===== config.mk =====
export PLATFORM = ihp-sg13g2
export DESIGN_NAME = universal_shift_register
export DESIGN_NICKNAME = d
export VERILOG_FILES = /design/src/rtl/usr_pkg.sv /design/src/rtl/usr_bit_cell.sv /design/src/rtl/universal_shift_register.sv
export SDC_FILE = /design/constraint.sdc
export NUM_CORES = 1
export LEC_CHECK = 0
export ABC_AREA = 1
export BUFFER_PORTS_ARGS = -buffer_cell sg13g2_buf_1
export CORE_AREA = 18 18 81 84
export CTS_CLUSTER_DIAMETER = 120
export CTS_CLUSTER_SIZE = 4
export DETAILED_ROUTE_END_ITERATION = 8
export DIE_AREA = 0 0 99 102
export PLACE_DENSITY = 0.51
export REMOVE_ABC_BUFFERS = 1
export SLEW_MARGIN = 0
export SYNTH_ARGS = -nofsm -noshare
export SYNTH_HDL_FRONTEND = slang
export SYNTH_SLANG_ARGS = --single-unit

===== constraint.sdc =====
create_clock -name clk -period 0.8 [get_ports clk]
set_input_delay 0.08 -clock clk [delete_from_list [all_inputs] [get_ports clk]]
set_output_delay 0.08 -clock clk [all_outputs]
set_load 0.05 [all_outputs]

===== src/rtl/usr_pkg.sv =====
`default_nettype none
// ============================================================================
// Module   : usr_pkg
// Purpose  : Shared definitions for the universal shift register. Holds the
//            3-bit operation-select encodings and the mode_t type used on
//            the mode ports.
// Revision : 1.0 - initial release
// ============================================================================
package usr_pkg;

    typedef logic [2:0] mode_t;

    localparam mode_t MODE_HOLD  = 3'b000;
    localparam mode_t MODE_LOAD  = 3'b001;
    localparam mode_t MODE_CLEAR = 3'b010;
    localparam mode_t MODE_SHL   = 3'b011;
    localparam mode_t MODE_SHR   = 3'b100;
    localparam mode_t MODE_ROL   = 3'b101;
    localparam mode_t MODE_ROR   = 3'b110;
    localparam mode_t MODE_ASR   = 3'b111;

endpackage : usr_pkg
`default_nettype wire


===== src/rtl/usr_bit_cell.sv =====
`default_nettype none
// ============================================================================
// Module   : usr_bit_cell
// Purpose  : One storage bit of the universal shift register: a flip-flop
//            with synchronous active-low reset, clock enable and an 8:1
//            mode-selected input mux.
// Ports    : clk       - rising-edge clock
//            resetn    - synchronous active-low reset (priority over en)
//            en        - clock enable; 0 holds the bit for any mode
//            mode      - operation select
//            nbr_left  - next-more-significant bit (feeds SHR/ROR/ASR)
//            nbr_right - next-less-significant bit (feeds SHL/ROL)
//            d_bit     - parallel load bit
//            q         - stored bit
// Revision : 1.0 - initial release
// ============================================================================
module usr_bit_cell
    import usr_pkg::*;
(
    input  logic  clk,
    input  logic  resetn,
    input  logic  en,
    input  mode_t mode,
    input  logic  nbr_left,
    input  logic  nbr_right,
    input  logic  d_bit,
    output logic  q
);

    logic bit_d;
    logic bit_q;

    always_comb begin
        bit_d = bit_q;
        case (mode)
            MODE_HOLD:  bit_d = bit_q;
            MODE_LOAD:  bit_d = d_bit;
            MODE_CLEAR: bit_d = 1'b0;
            MODE_SHL:   bit_d = nbr_right;
            MODE_SHR:   bit_d = nbr_left;
            MODE_ROL:   bit_d = nbr_right;
            MODE_ROR:   bit_d = nbr_left;
            MODE_ASR:   bit_d = nbr_left;
            default:    bit_d = bit_q;
        endcase
    end

    always_ff @(posedge clk) begin
        if (!resetn) begin
            bit_q <= 1'b0;
        end else if (en) begin
            bit_q <= bit_d;
        end
    end

    assign q = bit_q;

endmodule : usr_bit_cell
`default_nettype wire


===== src/rtl/universal_shift_register.sv =====
`default_nettype none
// ============================================================================
// Module   : universal_shift_register
// Purpose  : W-bit universal register: hold, load, clear, logical shift
//            left/right, rotate left/right and arithmetic shift right, with
//            a registered carry holding the last bit shifted/rotated out.
// Ports    : clk      - rising-edge clock
//            resetn   - synchronous active-low reset
//            en       - clock enable; 0 holds q and carry for any mode
//            mode     - operation select (usr_pkg MODE_* encodings)
//            d        - parallel load data
//            sin_lsb  - serial bit entering bit 0 on SHL
//            sin_msb  - serial bit entering bit W-1 on SHR
//            q        - register contents
//            carry    - registered shifted/rotated-out bit
//            sout_msb - combinational copy of q[W-1]
//            sout_lsb - combinational copy of q[0]
// Revision : 1.0 - initial release
// ============================================================================
module universal_shift_register
    import usr_pkg::*;
#(
    parameter int W = 8
) (
    input  logic         clk,
    input  logic         resetn,
    input  logic         en,
    input  logic [2:0]   mode,
    input  logic [W-1:0] d,
    input  logic         sin_lsb,
    input  logic         sin_msb,
    output logic [W-1:0] q,
    output logic         carry,
    output logic         sout_msb,
    output logic         sout_lsb
);

    logic [W-1:0] nbr_left;
    logic [W-1:0] nbr_right;
    logic         carry_d;
    logic         carry_q;

    // Neighbour routing. Interior bits simply see their neighbours; only the
    // two end bits depend on the mode (serial input versus wrap-around/sign).
    // For W=1 both ends are the same cell, which gives q unchanged on
    // ROL/ROR/ASR without any special casing.
    always_comb begin
        nbr_left  = '0;
        nbr_right = '0;

        nbr_right[0] = (mode == MODE_SHL) ? sin_lsb : q[W-1];
        for (int i = 1; i < W; i++) begin
            nbr_right[i] = q[i-1];
        end

        for (int i = 0; i < W - 1; i++) begin
            nbr_left[i] = q[i+1];
        end
        case (mode)
            MODE_SHR: nbr_left[W-1] = sin_msb;
            MODE_ASR: nbr_left[W-1] = q[W-1];
            default:  nbr_left[W-1] = q[0];
        endcase
    end

    generate
        for (genvar g = 0; g < W; g++) begin : g_cell
            usr_bit_cell u_cell (
                .clk       (clk),
                .resetn    (resetn),
                .en        (en),
                .mode      (mode),
                .nbr_left  (nbr_left[g]),
                .nbr_right (nbr_right[g]),
                .d_bit     (d[g]),
                .q         (q[g])
            );
        end
    endgenerate

    // Left-moving operations eject the MSB, right-moving ones eject the LSB.
    always_comb begin
        carry_d = carry_q;
        case (mode)
            MODE_HOLD:            carry_d = carry_q;
            MODE_LOAD,
            MODE_CLEAR:           carry_d = 1'b0;
            MODE_SHL, MODE_ROL:   carry_d = q[W-1];
            default:              carry_d = q[0];
        endcase
    end

    always_ff @(posedge clk) begin
        if (!resetn) begin
            carry_q <= 1'b0;
        end else if (en) begin
            carry_q <= carry_d;
        end
    end

    assign carry    = carry_q;
    assign sout_msb = q[W-1];
    assign sout_lsb = q[0];

endmodule : universal_shift_register
`default_nettype wire


==> impl_metrics.py, run 1 <==
metrics = {
    "status": {
        "outcome": "completed",
    },
    "run": {
        "max-cap-violations": 0,
    },
    "sta": {
        "timing.final.max_slew_violations": 0,
        "worst_hold_slack_ns": 0.108,
        "hold_viol": 0,
        "finalSetupViolCount": 0,
        "grt_setup_unrepaired": "false",
        "maxClockFrequency_mhz": 1440,
        "final.setup.tns_ns": 0,
        "tightestPinTransition_ns": 0.222,
        "timing.clock.skew_ns": 0.0117,
        "timing.final.crit_share_pct": 87.0,
        "finalCriticalPeriod_ns": 0.696,
        "worst_slew_margin_relative_to_its_limit_pct": 91.1,
        "fanout_violations": 0,
    },
    "yosys": {
        "netlist.area_leader.share_pct": 35.4,
        "synth_cells": 109,
        "synth_warnings": 1,
        "post_synthesis_register_bit_count": 9,
        "synth.area.top_cells": "sg13g2_dfrbpq_1, sg13g2_nand2_1, sg13g2_nor2_1",
        "synth_area_per_cell_um2": 11.4,
        "synth_sequential_area_ratio_pct": 35.4,
        "netlist-cell-type-count": 18,
        "syn-cell-area_um2": 1240,
        "synthDominantAreaCellType": "sg13g2_dfrbpq_1",
    },
    "critical_path": {
        "timing.critical_path.slowest_stage_cell": "sg13g2_dfrbpq_1",
        "cp-start-kind": "flip-flop",
        "worst_path_largest_cell_delay_ns": 0.23,
        "critPathRequiredTime_ns": 0.72,
        "path_type_of_the_worst_setup_path": "flip-flop to output pin",
        "critPathTopFamily": "flip-flops",
        "reg2regPathDepth": 6,
        "crit-reg2reg-capture": "g_cell[7].u_cell.q",
        "critical_path.cell_chain": "buf_1",
        "crit_path_max_fanout": 4,
        "crit_path_end_kind": "output pin",
        "count_of_buffer_and_inverter_cells_on_the_critical_path": 1,
        "critical_path.reg2reg.startpoint": "g_cell[0].u_cell.q",
        "critPathArrivalTime_ns": 0.62,
        "ff2ff_setup_slack_ns": 0.14,
    },
    "detailed_routing": {
        "wl_metal3_um": 1250,
        "vias": 729,
        "metal2_length_um": 1420,
        "drt_first_pass_iters": 4,
        "routed_wl_um": 2700,
        "drcViolationCount": 0,
        "avgRoutedWirePerCell_um": 17.7,
        "first_iter_violations": 47,
        "avgViaCountPerCell": 4.76,
        "drtAntennaViolNets": 0,
        "metal4WireLength_um": 40,
    },
    "hold_path": {
        "hold_path_class": "primary input to flip-flop",
        "timing.hold.worst_endpoint": "g_cell[1].u_cell.q",
        "cell_count_of_the_worst_hold_path": 3,
        "timing.hold.worst.start": "resetn",
    },
    "cts": {
        "cts-root-to-sink-buffers": 2,
        "cts_tree": "built",
        "cts.clk_slew.worst_paths_ns": 0.07,
        "clk_latency_ns": 0.16,
        "clock_tree.root_cell": "sg13g2_buf_2",
        "holdBufCountCts": 0,
        "htreeDepth": 1,
        "clkSinkCount": 9,
        "cts_setup_buffers": 0,
        "cts_resized": 0,
        "numCtsBuffers": 3,
    },
    "placed_design": {
        "port_buffers": 26,
        "hpwlAfterDp_um": 2220,
        "dp_cells": 149,
        "gp_routability_congestion": 0.474,
    },
    "die": {
        "width_of_the_chip_um": 99,
        "fp.dieArea_um2": 10100,
        "boundaryPins": 27,
        "tap-cell-count": 0,
        "initial_utilization_pct": 31.0,
        "floorplan.core_area_um2": 4010,
        "floorplan.die.height_um": 102,
        "core.rowCount": 17,
    },
    "global_routing": {
        "first_global_vias": 708,
        "maximum_number_of_pins_on_one_net_before_global_route_repair": 9,
        "globalRoute.totalOverflow": 0,
        "grt_usage_pct": 4.04,
        "grt_first_pass_wirelength_um": 4320,
        "grt_antenna_before_repair": 0,
    },
    "finish": {
        "final_common_cell": "sg13g2_buf_1",
        "layout-drive-gt1-share_pct": 8.50,
        "filler_cell_count": 280,
        "nets": 170,
        "layout.cells.most_common_list": "sg13g2_buf_1, sg13g2_nand2_1, sg13g2_nor2_1",
        "final_cells": 153,
        "number_of_antenna_diodes": 0,
        "area_growth_syn_to_layout_pct": 25.7,
    },
    "power": {
        "power.combinational.fraction_pct": 23.3,
        "leakage_nw": 154,
        "p_per_area_nw_per_um2": 706,
        "internal_dissipation_uw": 809,
        "power_switching_share_pct": 26.8,
        "switchingPower_uw": 296,
        "power.ir.vdd_worst_mv": 2.50,
        "power.share.sequential_pct": 60.1,
        "p_clk_share_pct": 16.6,
    },
}
==> how the worst max path moves through the flow <==
stage | start | to | slack (ns) | cells after the start
3_5_place_dp | mode[1] | g_cell[6].u_cell.q | -0.04 | 7
4_1_cts | g_cell[2].u_cell.q | q[2] | 0.09 | 1
2_1_floorplan | g_cell[0].u_cell.q | g_cell[7].u_cell.q | -0.13 | 6
3_3_place_gp | mode[1] | g_cell[6].u_cell.q | -0.02 | 6
6_report | g_cell[4].u_cell.q | q[4] | 0.10 | 1
5_1_grt | g_cell[2].u_cell.q | q[2] | 0.04 | 1
==> cell usage after synthesis (all sizes together) <==
cell type	number
buf	10
tiehi	1
nor2	24
nand2	27
nor3	1
a21oi	3
inv	9
nand3	11
nand2b	1
nor2b	4
dfrbpq	9
o21ai	9
==> layout make-up <==
class                      count  area, µm²  share of cell area, %
multi-input combinational     80        650                   41.5
sequential                     9        441                   28.2
timing repair buffer          42        325                   20.8
tie                            9       65.3                   4.18
inverter                       9       50.8                   3.25
clock buffer                   3       27.2                   1.74
clock inverter                 1       5.44                  0.348
==> logic make-up (layout without fill, tap and decap cells) <==
logic type / count (synthesis) / count (layout) / share of synthesized area (%)
other: 1 / 9 / 0.583
DFF: 9 / 9 / 35.4
and+or+nand+nor: 68 / 68 / 43.0
AOI/OAI and AO/OA: 12 / 12 / 9.18
buffers and inverters: 19 / 55 / 11.8
==> sequential cells by signal (all words and copies together), names as in the netlist <==
register         flops
carry                1
g_cell.u_cell.q      8
==> worst reg2reg max path, stage delays in order, from the launching register on <==
cell and delay [ns]:
sg13g2_dfrbpq_1 0.22, sg13g2_inv_1 0.06, sg13g2_nand2_1 0.04, sg13g2_nand3_1 0.08, sg13g2_nand2_1 0.04, sg13g2_nor2_1 0.03
sg13g2_nor2_1 0.05
==> per-layer routing <==
metal / track usage [%] / share of wire [%] / vias up
Metal1: - / - / 418
Metal5: 0 / 0 / -
Metal2: 10.1 / 52 / 305
Metal4: 0 / 1.5 / 0
Metal3: 6.39 / 46 / 6
==> metrics by stage <==
stage | util, % | area [µm²] | power [mW] | worst slack (ns)
finish | 39.0 | 1560 | 1.10 | 0.104
global route | 39.0 | 1560 | 1.17 | 0.0438
CTS | 39.0 | 1560 | 1.12 | 0.0855
detailed placement | 38.2 | 1530 | 0.934 | -0.0358
global placement | 38.2 | 1530 | 0.933 | -0.0202
floorplan | - | 1210 | 0.835 | -0.127
==> power by group through the flow <==
stage	Combinational, mW	Sequential, mW	Clock (mW)
after global placement	0.259	0.674	0
after floorplan	0.0962	0.738	0
after CTS	0.260	0.664	0.193
after global routing	0.285	0.665	0.220
final	0.257	0.664	0.184
after detailed placement	0.260	0.674	0
No activity file was read; power rests on OpenSTA's default activity.
==> run 2, diff against run 1 <==
--- a/config.mk
+++ b/config.mk
@@ -7,12 +7,14 @@
 export LEC_CHECK = 0
 export ABC_AREA = 1
 export BUFFER_PORTS_ARGS = -buffer_cell sg13g2_buf_1
+export CELL_PAD_IN_SITES_DETAIL_PLACEMENT = 1
+export CELL_PAD_IN_SITES_GLOBAL_PLACEMENT = 1
 export CORE_AREA = 18 18 81 84
 export CTS_CLUSTER_DIAMETER = 120
 export CTS_CLUSTER_SIZE = 4
 export DETAILED_ROUTE_END_ITERATION = 8
 export DIE_AREA = 0 0 99 102
-export PLACE_DENSITY = 0.51
+export PLACE_DENSITY = 0.68
 export REMOVE_ABC_BUFFERS = 1
 export SLEW_MARGIN = 0
 export SYNTH_ARGS = -nofsm -noshare
==> run 2 against run 1 <==
Die area did not move. Hold slack improved by 0.067 ns. Setup slack worse by 0.0050 ns. Total power increased by 1.3%. Final cell count stayed put. Sequential share of layout area decreased by 0.065 points. Sequential cell count unchanged. Core utilization rose by 0.091 points. Global-route usage increased by 0.57 points. Critical endpoint is now q[1]. Largest power group unchanged.
==> impl_metrics.py, run 2 (same netlist as run 1, synthesis figures left out) <==
metrics = {
    "cts": {
        "clkSinkCount": 9,
        "cts_resized": 0,
        "numCtsBuffers": 3,
        "cts.clk_slew.worst_paths_ns": 0.07,
        "clock_tree.root_cell": "sg13g2_buf_2",
        "cts-root-to-sink-buffers": 2,
        "cts_tree": "built",
        "clk_latency_ns": 0.17,
        "htreeDepth": 1,
        "cts_setup_buffers": 0,
        "holdBufCountCts": 0,
    },
    "critical_path": {
        "cp_num_cells": 1,
        "crit_path_end_kind": "output pin",
        "critPathRequiredTime_ns": 0.72,
        "critPathArrivalTime_ns": 0.62,
        "count_of_buffer_and_inverter_cells_on_the_critical_path": 1,
        "worst_path_largest_cell_delay_ns": 0.23,
        "cp-start-kind": "flip-flop",
        "path_type_of_the_worst_setup_path": "flip-flop to output pin",
        "timing.critical_path.slowest_stage_cell": "sg13g2_dfrbpq_1",
        "critPathTopFamily": "flip-flops",
        "reg2regPathDepth": 6,
        "crit_path_max_fanout": 4,
        "critical_path.cell_chain": "buf_1",
    },
    "power": {
        "leakage_nw": 138,
        "p_per_area_nw_per_um2": 714,
        "power.ir.vdd_worst_mv": 5.46,
        "total_design_power_mw": 1.12,
    },
    "sta": {
        "worst_slew_margin_relative_to_its_limit_pct": 91.2,
        "worst_hold_slack_ns": 0.175,
        "hold_viol": 0,
        "finalCriticalPeriod_ns": 0.701,
        "timing.clock.skew_ns": 0.00598,
        "grt_setup_unrepaired": "false",
        "timing.final.crit_share_pct": 87.6,
        "timing.final.max_slew_violations": 0,
        "tightestPinTransition_ns": 0.220,
        "finalSetupViolCount": 0,
        "maxClockFrequency_mhz": 1430,
        "fanout_violations": 0,
    },
    "die": {
        "floorplan.die.height_um": 102,
        "initial_utilization_pct": 31.0,
        "core.rowCount": 17,
        "floorplan.core_area_um2": 4010,
        "boundaryPins": 27,
        "width_of_the_chip_um": 99,
        "tap-cell-count": 0,
        "fp.dieArea_um2": 10100,
    },
    "hold_path": {
        "hold_path_class": "primary input to flip-flop",
        "cell_count_of_the_worst_hold_path": 3,
    },
    "global_routing": {
        "grt_first_pass_wirelength_um": 5110,
        "grt_antenna_before_repair": 0,
        "grt_use_metal4_pct": 0,
        "maximum_number_of_pins_on_one_net_before_global_route_repair": 9,
        "metal2_usage_pct": 12.1,
        "globalRoute.totalOverflow": 0,
        "grt.busiest_layer": "Metal2",
        "grt_usage_pct": 4.61,
        "use_metal3_pct": 6.84,
        "first_global_vias": 815,
    },
    "finish": {
        "final_common_cell": "sg13g2_buf_1",
        "nets": 170,
        "finish.utilization_pct": 39.1,
        "layout.cells.most_common_list": "sg13g2_buf_1, sg13g2_nand2_1, sg13g2_nor2_1",
        "area_growth_syn_to_layout_pct": 25.9,
        "largest_register_ff_count": 8,
        "number_of_antenna_diodes": 0,
        "layout-drive-gt1-share_pct": 7.84,
    },
    "detailed_routing": {
        "first_iter_violations": 36,
        "vias": 750,
        "avgViaCountPerCell": 4.90,
        "drt_first_pass_iters": 4,
        "drtAntennaViolNets": 0,
        "routed_wl_um": 2980,
        "avgRoutedWirePerCell_um": 19.5,
        "drcViolationCount": 0,
    },
    "run": {
        "max-cap-violations": 0,
    },
    "placed_design": {
        "hpwlAfterDp_um": 2470,
        "gp_routability_congestion": 0.476,
        "port_buffers": 26,
    },
    "status": {
        "outcome": "completed",
    },
}
[run 2: through the flow]
stage / TNS (ns) / setup slack [ns] / area (µm²) / instances
6_report: 0 / 0.0992 / 1570 / 153
4_1_cts: 0 / 0.0868 / 1570 / 153
5_1_grt: 0 / 0.0258 / 1570 / 153
3_5_place_dp: -0.464 / -0.0738 / 1530 / 149
3_3_place_gp: -0.203 / -0.0413 / 1530 / 149
2_1_floorplan: -0.368 / -0.127 / 1210 / 107
[run 2: power by group]
| group | total (mW) | switching (mW) | internal [mW] |
|---|---|---|---|
| sequential | 0.662 | 0.0182 | 0.644 |
| clock | 0.195 | 0.116 | 0.0787 |
| combinational | 0.263 | 0.176 | 0.0862 |
[run 2: layout make-up]
cell class	instances	area (µm²)
fillers	340	2440
multi-input cells	80	650
flip-flops and latches	9	441
repair buffers	42	328
tie cells	9	65.3
inverters	9	50.8
clock buffers	3	27.2
clock inverters	1	5.44
[run 2: layer usage]
metal | routed length (µm) | vias up
Metal1 | - | 422
Metal2 | 1700 | 324
Metal3 | 1270 | 4
Metal4 | 13 | 0
Metal5 | 0 | -
[run 2: worst paths after layout]
check	start	end	slack [ns]
setup / recovery	g_cell[1].u_cell.q	q[1]	0.1
hold / removal	resetn	g_cell[0].u_cell.q	0.18
setup reg to reg	g_cell[0].u_cell.q	g_cell[7].u_cell.q	0.12
hold reg to reg	carry	carry	0.34
==> run 3, diff against run 2 <==
--- a/config.mk
+++ b/config.mk
@@ -6,7 +6,8 @@
 export NUM_CORES = 1
 export LEC_CHECK = 0
 export ABC_AREA = 1
-export BUFFER_PORTS_ARGS = -buffer_cell sg13g2_buf_1
+export BUFFER_PORTS_ARGS = -buffer_cell sg13g2_buf_2
+export CAP_MARGIN = 20
 export CELL_PAD_IN_SITES_DETAIL_PLACEMENT = 1
 export CELL_PAD_IN_SITES_GLOBAL_PLACEMENT = 1
 export CORE_AREA = 18 18 81 84
==> run 3 against run 2 <==
Total power grew 0.15%. Fmax grew 3.1%. Cell area shrank 1.9%. Via count shrank 4.4%. Clock skew grew 0.00065 ns. First-iteration DRC count grew 61%. Setup slack gained 0.021 ns. Hold slack lost 0.064 ns. Global-route usage shrank 0.10 points. Non-clock buffer count shrank 9. Largest cell class unchanged. Largest power group unchanged. Highest routed layer unchanged.
==> impl_metrics.py, run 3 (same netlist as run 1, synthesis figures left out) <==
metrics = {
    "critical_path": {
        "crit-reg2reg-capture": "g_cell[7].u_cell.q",
        "crit_path_max_fanout": 4,
        "crit_path_end_kind": "flip-flop",
        "count_of_buffer_and_inverter_cells_on_the_critical_path": 1,
        "reg2regPathDepth": 6,
        "critPathArrivalTime_ns": 0.72,
        "critPathTopFamily": "simple AND/OR/NAND/NOR gates",
        "critical_path.reg2reg.startpoint": "g_cell[0].u_cell.q",
        "cp-start-kind": "flip-flop",
        "critPathRequiredTime_ns": 0.84,
        "path_type_of_the_worst_setup_path": "flip-flop to flip-flop",
        "worst_path_largest_cell_delay_ns": 0.22,
        "critical_path.cell_chain": "inv_1, nand2_1, nand3_1, nand2_1, nor2_1, nor2_1",
        "ff2ff_setup_slack_ns": 0.12,
        "timing.critical_path.slowest_stage_cell": "sg13g2_dfrbpq_1",
    },
    "detailed_routing": {
        "routed_wl_um": 2930,
        "drtAntennaViolNets": 0,
        "avgViaCountPerCell": 4.98,
        "drt_first_pass_iters": 3,
        "drcViolationCount": 0,
        "avgRoutedWirePerCell_um": 20.3,
        "first_iter_violations": 58,
        "vias": 717,
    },
    "placed_design": {
        "port_buffers": 26,
        "hpwlAfterDp_um": 2400,
        "dp_worst_setup_slack_ns": -0.00942,
        "gp_routability_congestion": 0.474,
        "dp_cells": 140,
    },
    "power": {
        "p_per_area_nw_per_um2": 729,
        "leakage_nw": 145,
        "power.ir.vdd_worst_mv": 3.60,
    },
    "finish": {
        "layout-drive-gt1-share_pct": 26.4,
        "nets": 161,
        "area_growth_syn_to_layout_pct": 23.6,
        "largest_register_ff_count": 8,
        "final_cells": 144,
        "layout.cells.most_common_list": "sg13g2_buf_2, sg13g2_nand2_1, sg13g2_nor2_1",
        "final_common_cell": "sg13g2_buf_2",
        "number_of_antenna_diodes": 0,
    },
    "sta": {
        "timing.clock.skew_ns": 0.00663,
        "grt_setup_unrepaired": "false",
        "finalSetupViolCount": 0,
        "timing.final.crit_share_pct": 85.0,
        "fanout_violations": 0,
        "maxClockFrequency_mhz": 1470,
        "hold_viol": 0,
        "finalCriticalPeriod_ns": 0.680,
        "worst_slew_margin_relative_to_its_limit_pct": 94.4,
        "timing.final.max_slew_violations": 0,
        "tightestPinTransition_ns": 0.140,
        "layout_setup_ws_ns": 0.120,
    },
    "cts": {
        "clock_tree.root_cell": "sg13g2_buf_2",
        "cts-root-to-sink-buffers": 2,
        "holdBufCountCts": 0,
        "cts_resized": 0,
        "numCtsBuffers": 3,
        "htreeDepth": 1,
        "clk_latency_ns": 0.17,
        "cts_tree": "built",
        "clkSinkCount": 9,
        "cts.clk_slew.worst_paths_ns": 0.07,
        "cts_setup_buffers": 0,
    },
    "die": {
        "boundaryPins": 27,
        "width_of_the_chip_um": 99,
        "tap-cell-count": 0,
        "initial_utilization_pct": 31.0,
        "core.rowCount": 17,
        "floorplan.die.height_um": 102,
        "fp.dieArea_um2": 10100,
        "floorplan.core_area_um2": 4010,
    },
    "global_routing": {
        "grt_usage_pct": 4.51,
        "maximum_number_of_pins_on_one_net_before_global_route_repair": 9,
        "globalRoute.totalOverflow": 0,
        "grt_antenna_before_repair": 0,
        "first_global_vias": 806,
        "grt_first_pass_wirelength_um": 4930,
    },
    "hold_path": {
        "timing.hold.worst_endpoint": "g_cell[3].u_cell.q",
        "hold_path_class": "primary input to flip-flop",
        "cell_count_of_the_worst_hold_path": 3,
        "timing.hold.worst.start": "resetn",
    },
    "status": {
        "outcome": "completed",
    },
    "run": {
        "max-cap-violations": 0,
    },
}
==> run 3: cell count changes in the layout (fill, tap and decap cells not counted), sizes merged <==
cell	delta
buf	-9
==> run 3: metal layers <==
metal | track usage [%] | vias up | routed length, µm
Metal5 | 0 | - | 0
Metal4 | 0 | 0 | 21
Metal3 | 6.99 | 4 | 1290
Metal2 | 11.5 | 312 | 1620
Metal1 | - | 401 | -
==> run 3: through the flow <==
stage / hold WS (ns) / instance area, µm² / utilization (%) / TNS, ns / total power, mW
final: 0.111 / 1540 / 38.4 / 0 / 1.12
after global routing: 0.110 / 1540 / 38.4 / 0 / 1.18
after CTS: 0.108 / 1540 / 38.4 / 0 / 1.13
after detailed placement: 0.293 / 1510 / 37.6 / -0.0168 / 0.944
after global placement: 0.296 / 1510 / 37.6 / -0.00797 / 0.940
after floorplan: 0.170 / 1210 / - / -0.368 / 0.835
==> run 3: final cells by class <==
| class | count | area, µm² |
|---|---|---|
| flip-flops and latches | 9 | 441 |
| multi-input cells | 80 | 650 |
| fillers | 326 | 2470 |
| clock buffers | 3 | 27.2 |
| tie cells | 9 | 65.3 |
| inverters | 9 | 50.8 |
| clock inverters | 1 | 5.44 |
| repair buffers | 33 | 299 |
==> run 3: worst max-delay path by stage <==
stage,cells past startpoint,end,slack (ns),start
after global routing,6,g_cell[7].u_cell.q,0.04,g_cell[0].u_cell.q
after global placement,7,g_cell[2].u_cell.q,-0.008,mode[0]
after floorplan,6,g_cell[7].u_cell.q,-0.13,g_cell[0].u_cell.q
after CTS,6,g_cell[7].u_cell.q,0.11,g_cell[0].u_cell.q
after detailed placement,7,g_cell[4].u_cell.q,-0.009,mode[1]
final,6,g_cell[7].u_cell.q,0.12,g_cell[0].u_cell.q
==> run 3: power breakdown <==
group          internal, mW  switching (mW)
sequential            0.645          0.0198
clock                0.0786           0.113
combinational        0.0937           0.172
total                 0.817           0.304
==> run 3: worst min-delay path, delay by kind of cell <==
family,cells,cell delay [ns]
simple gates,1,0.03
buf+inv,1,0.09
compound gates,1,0.05
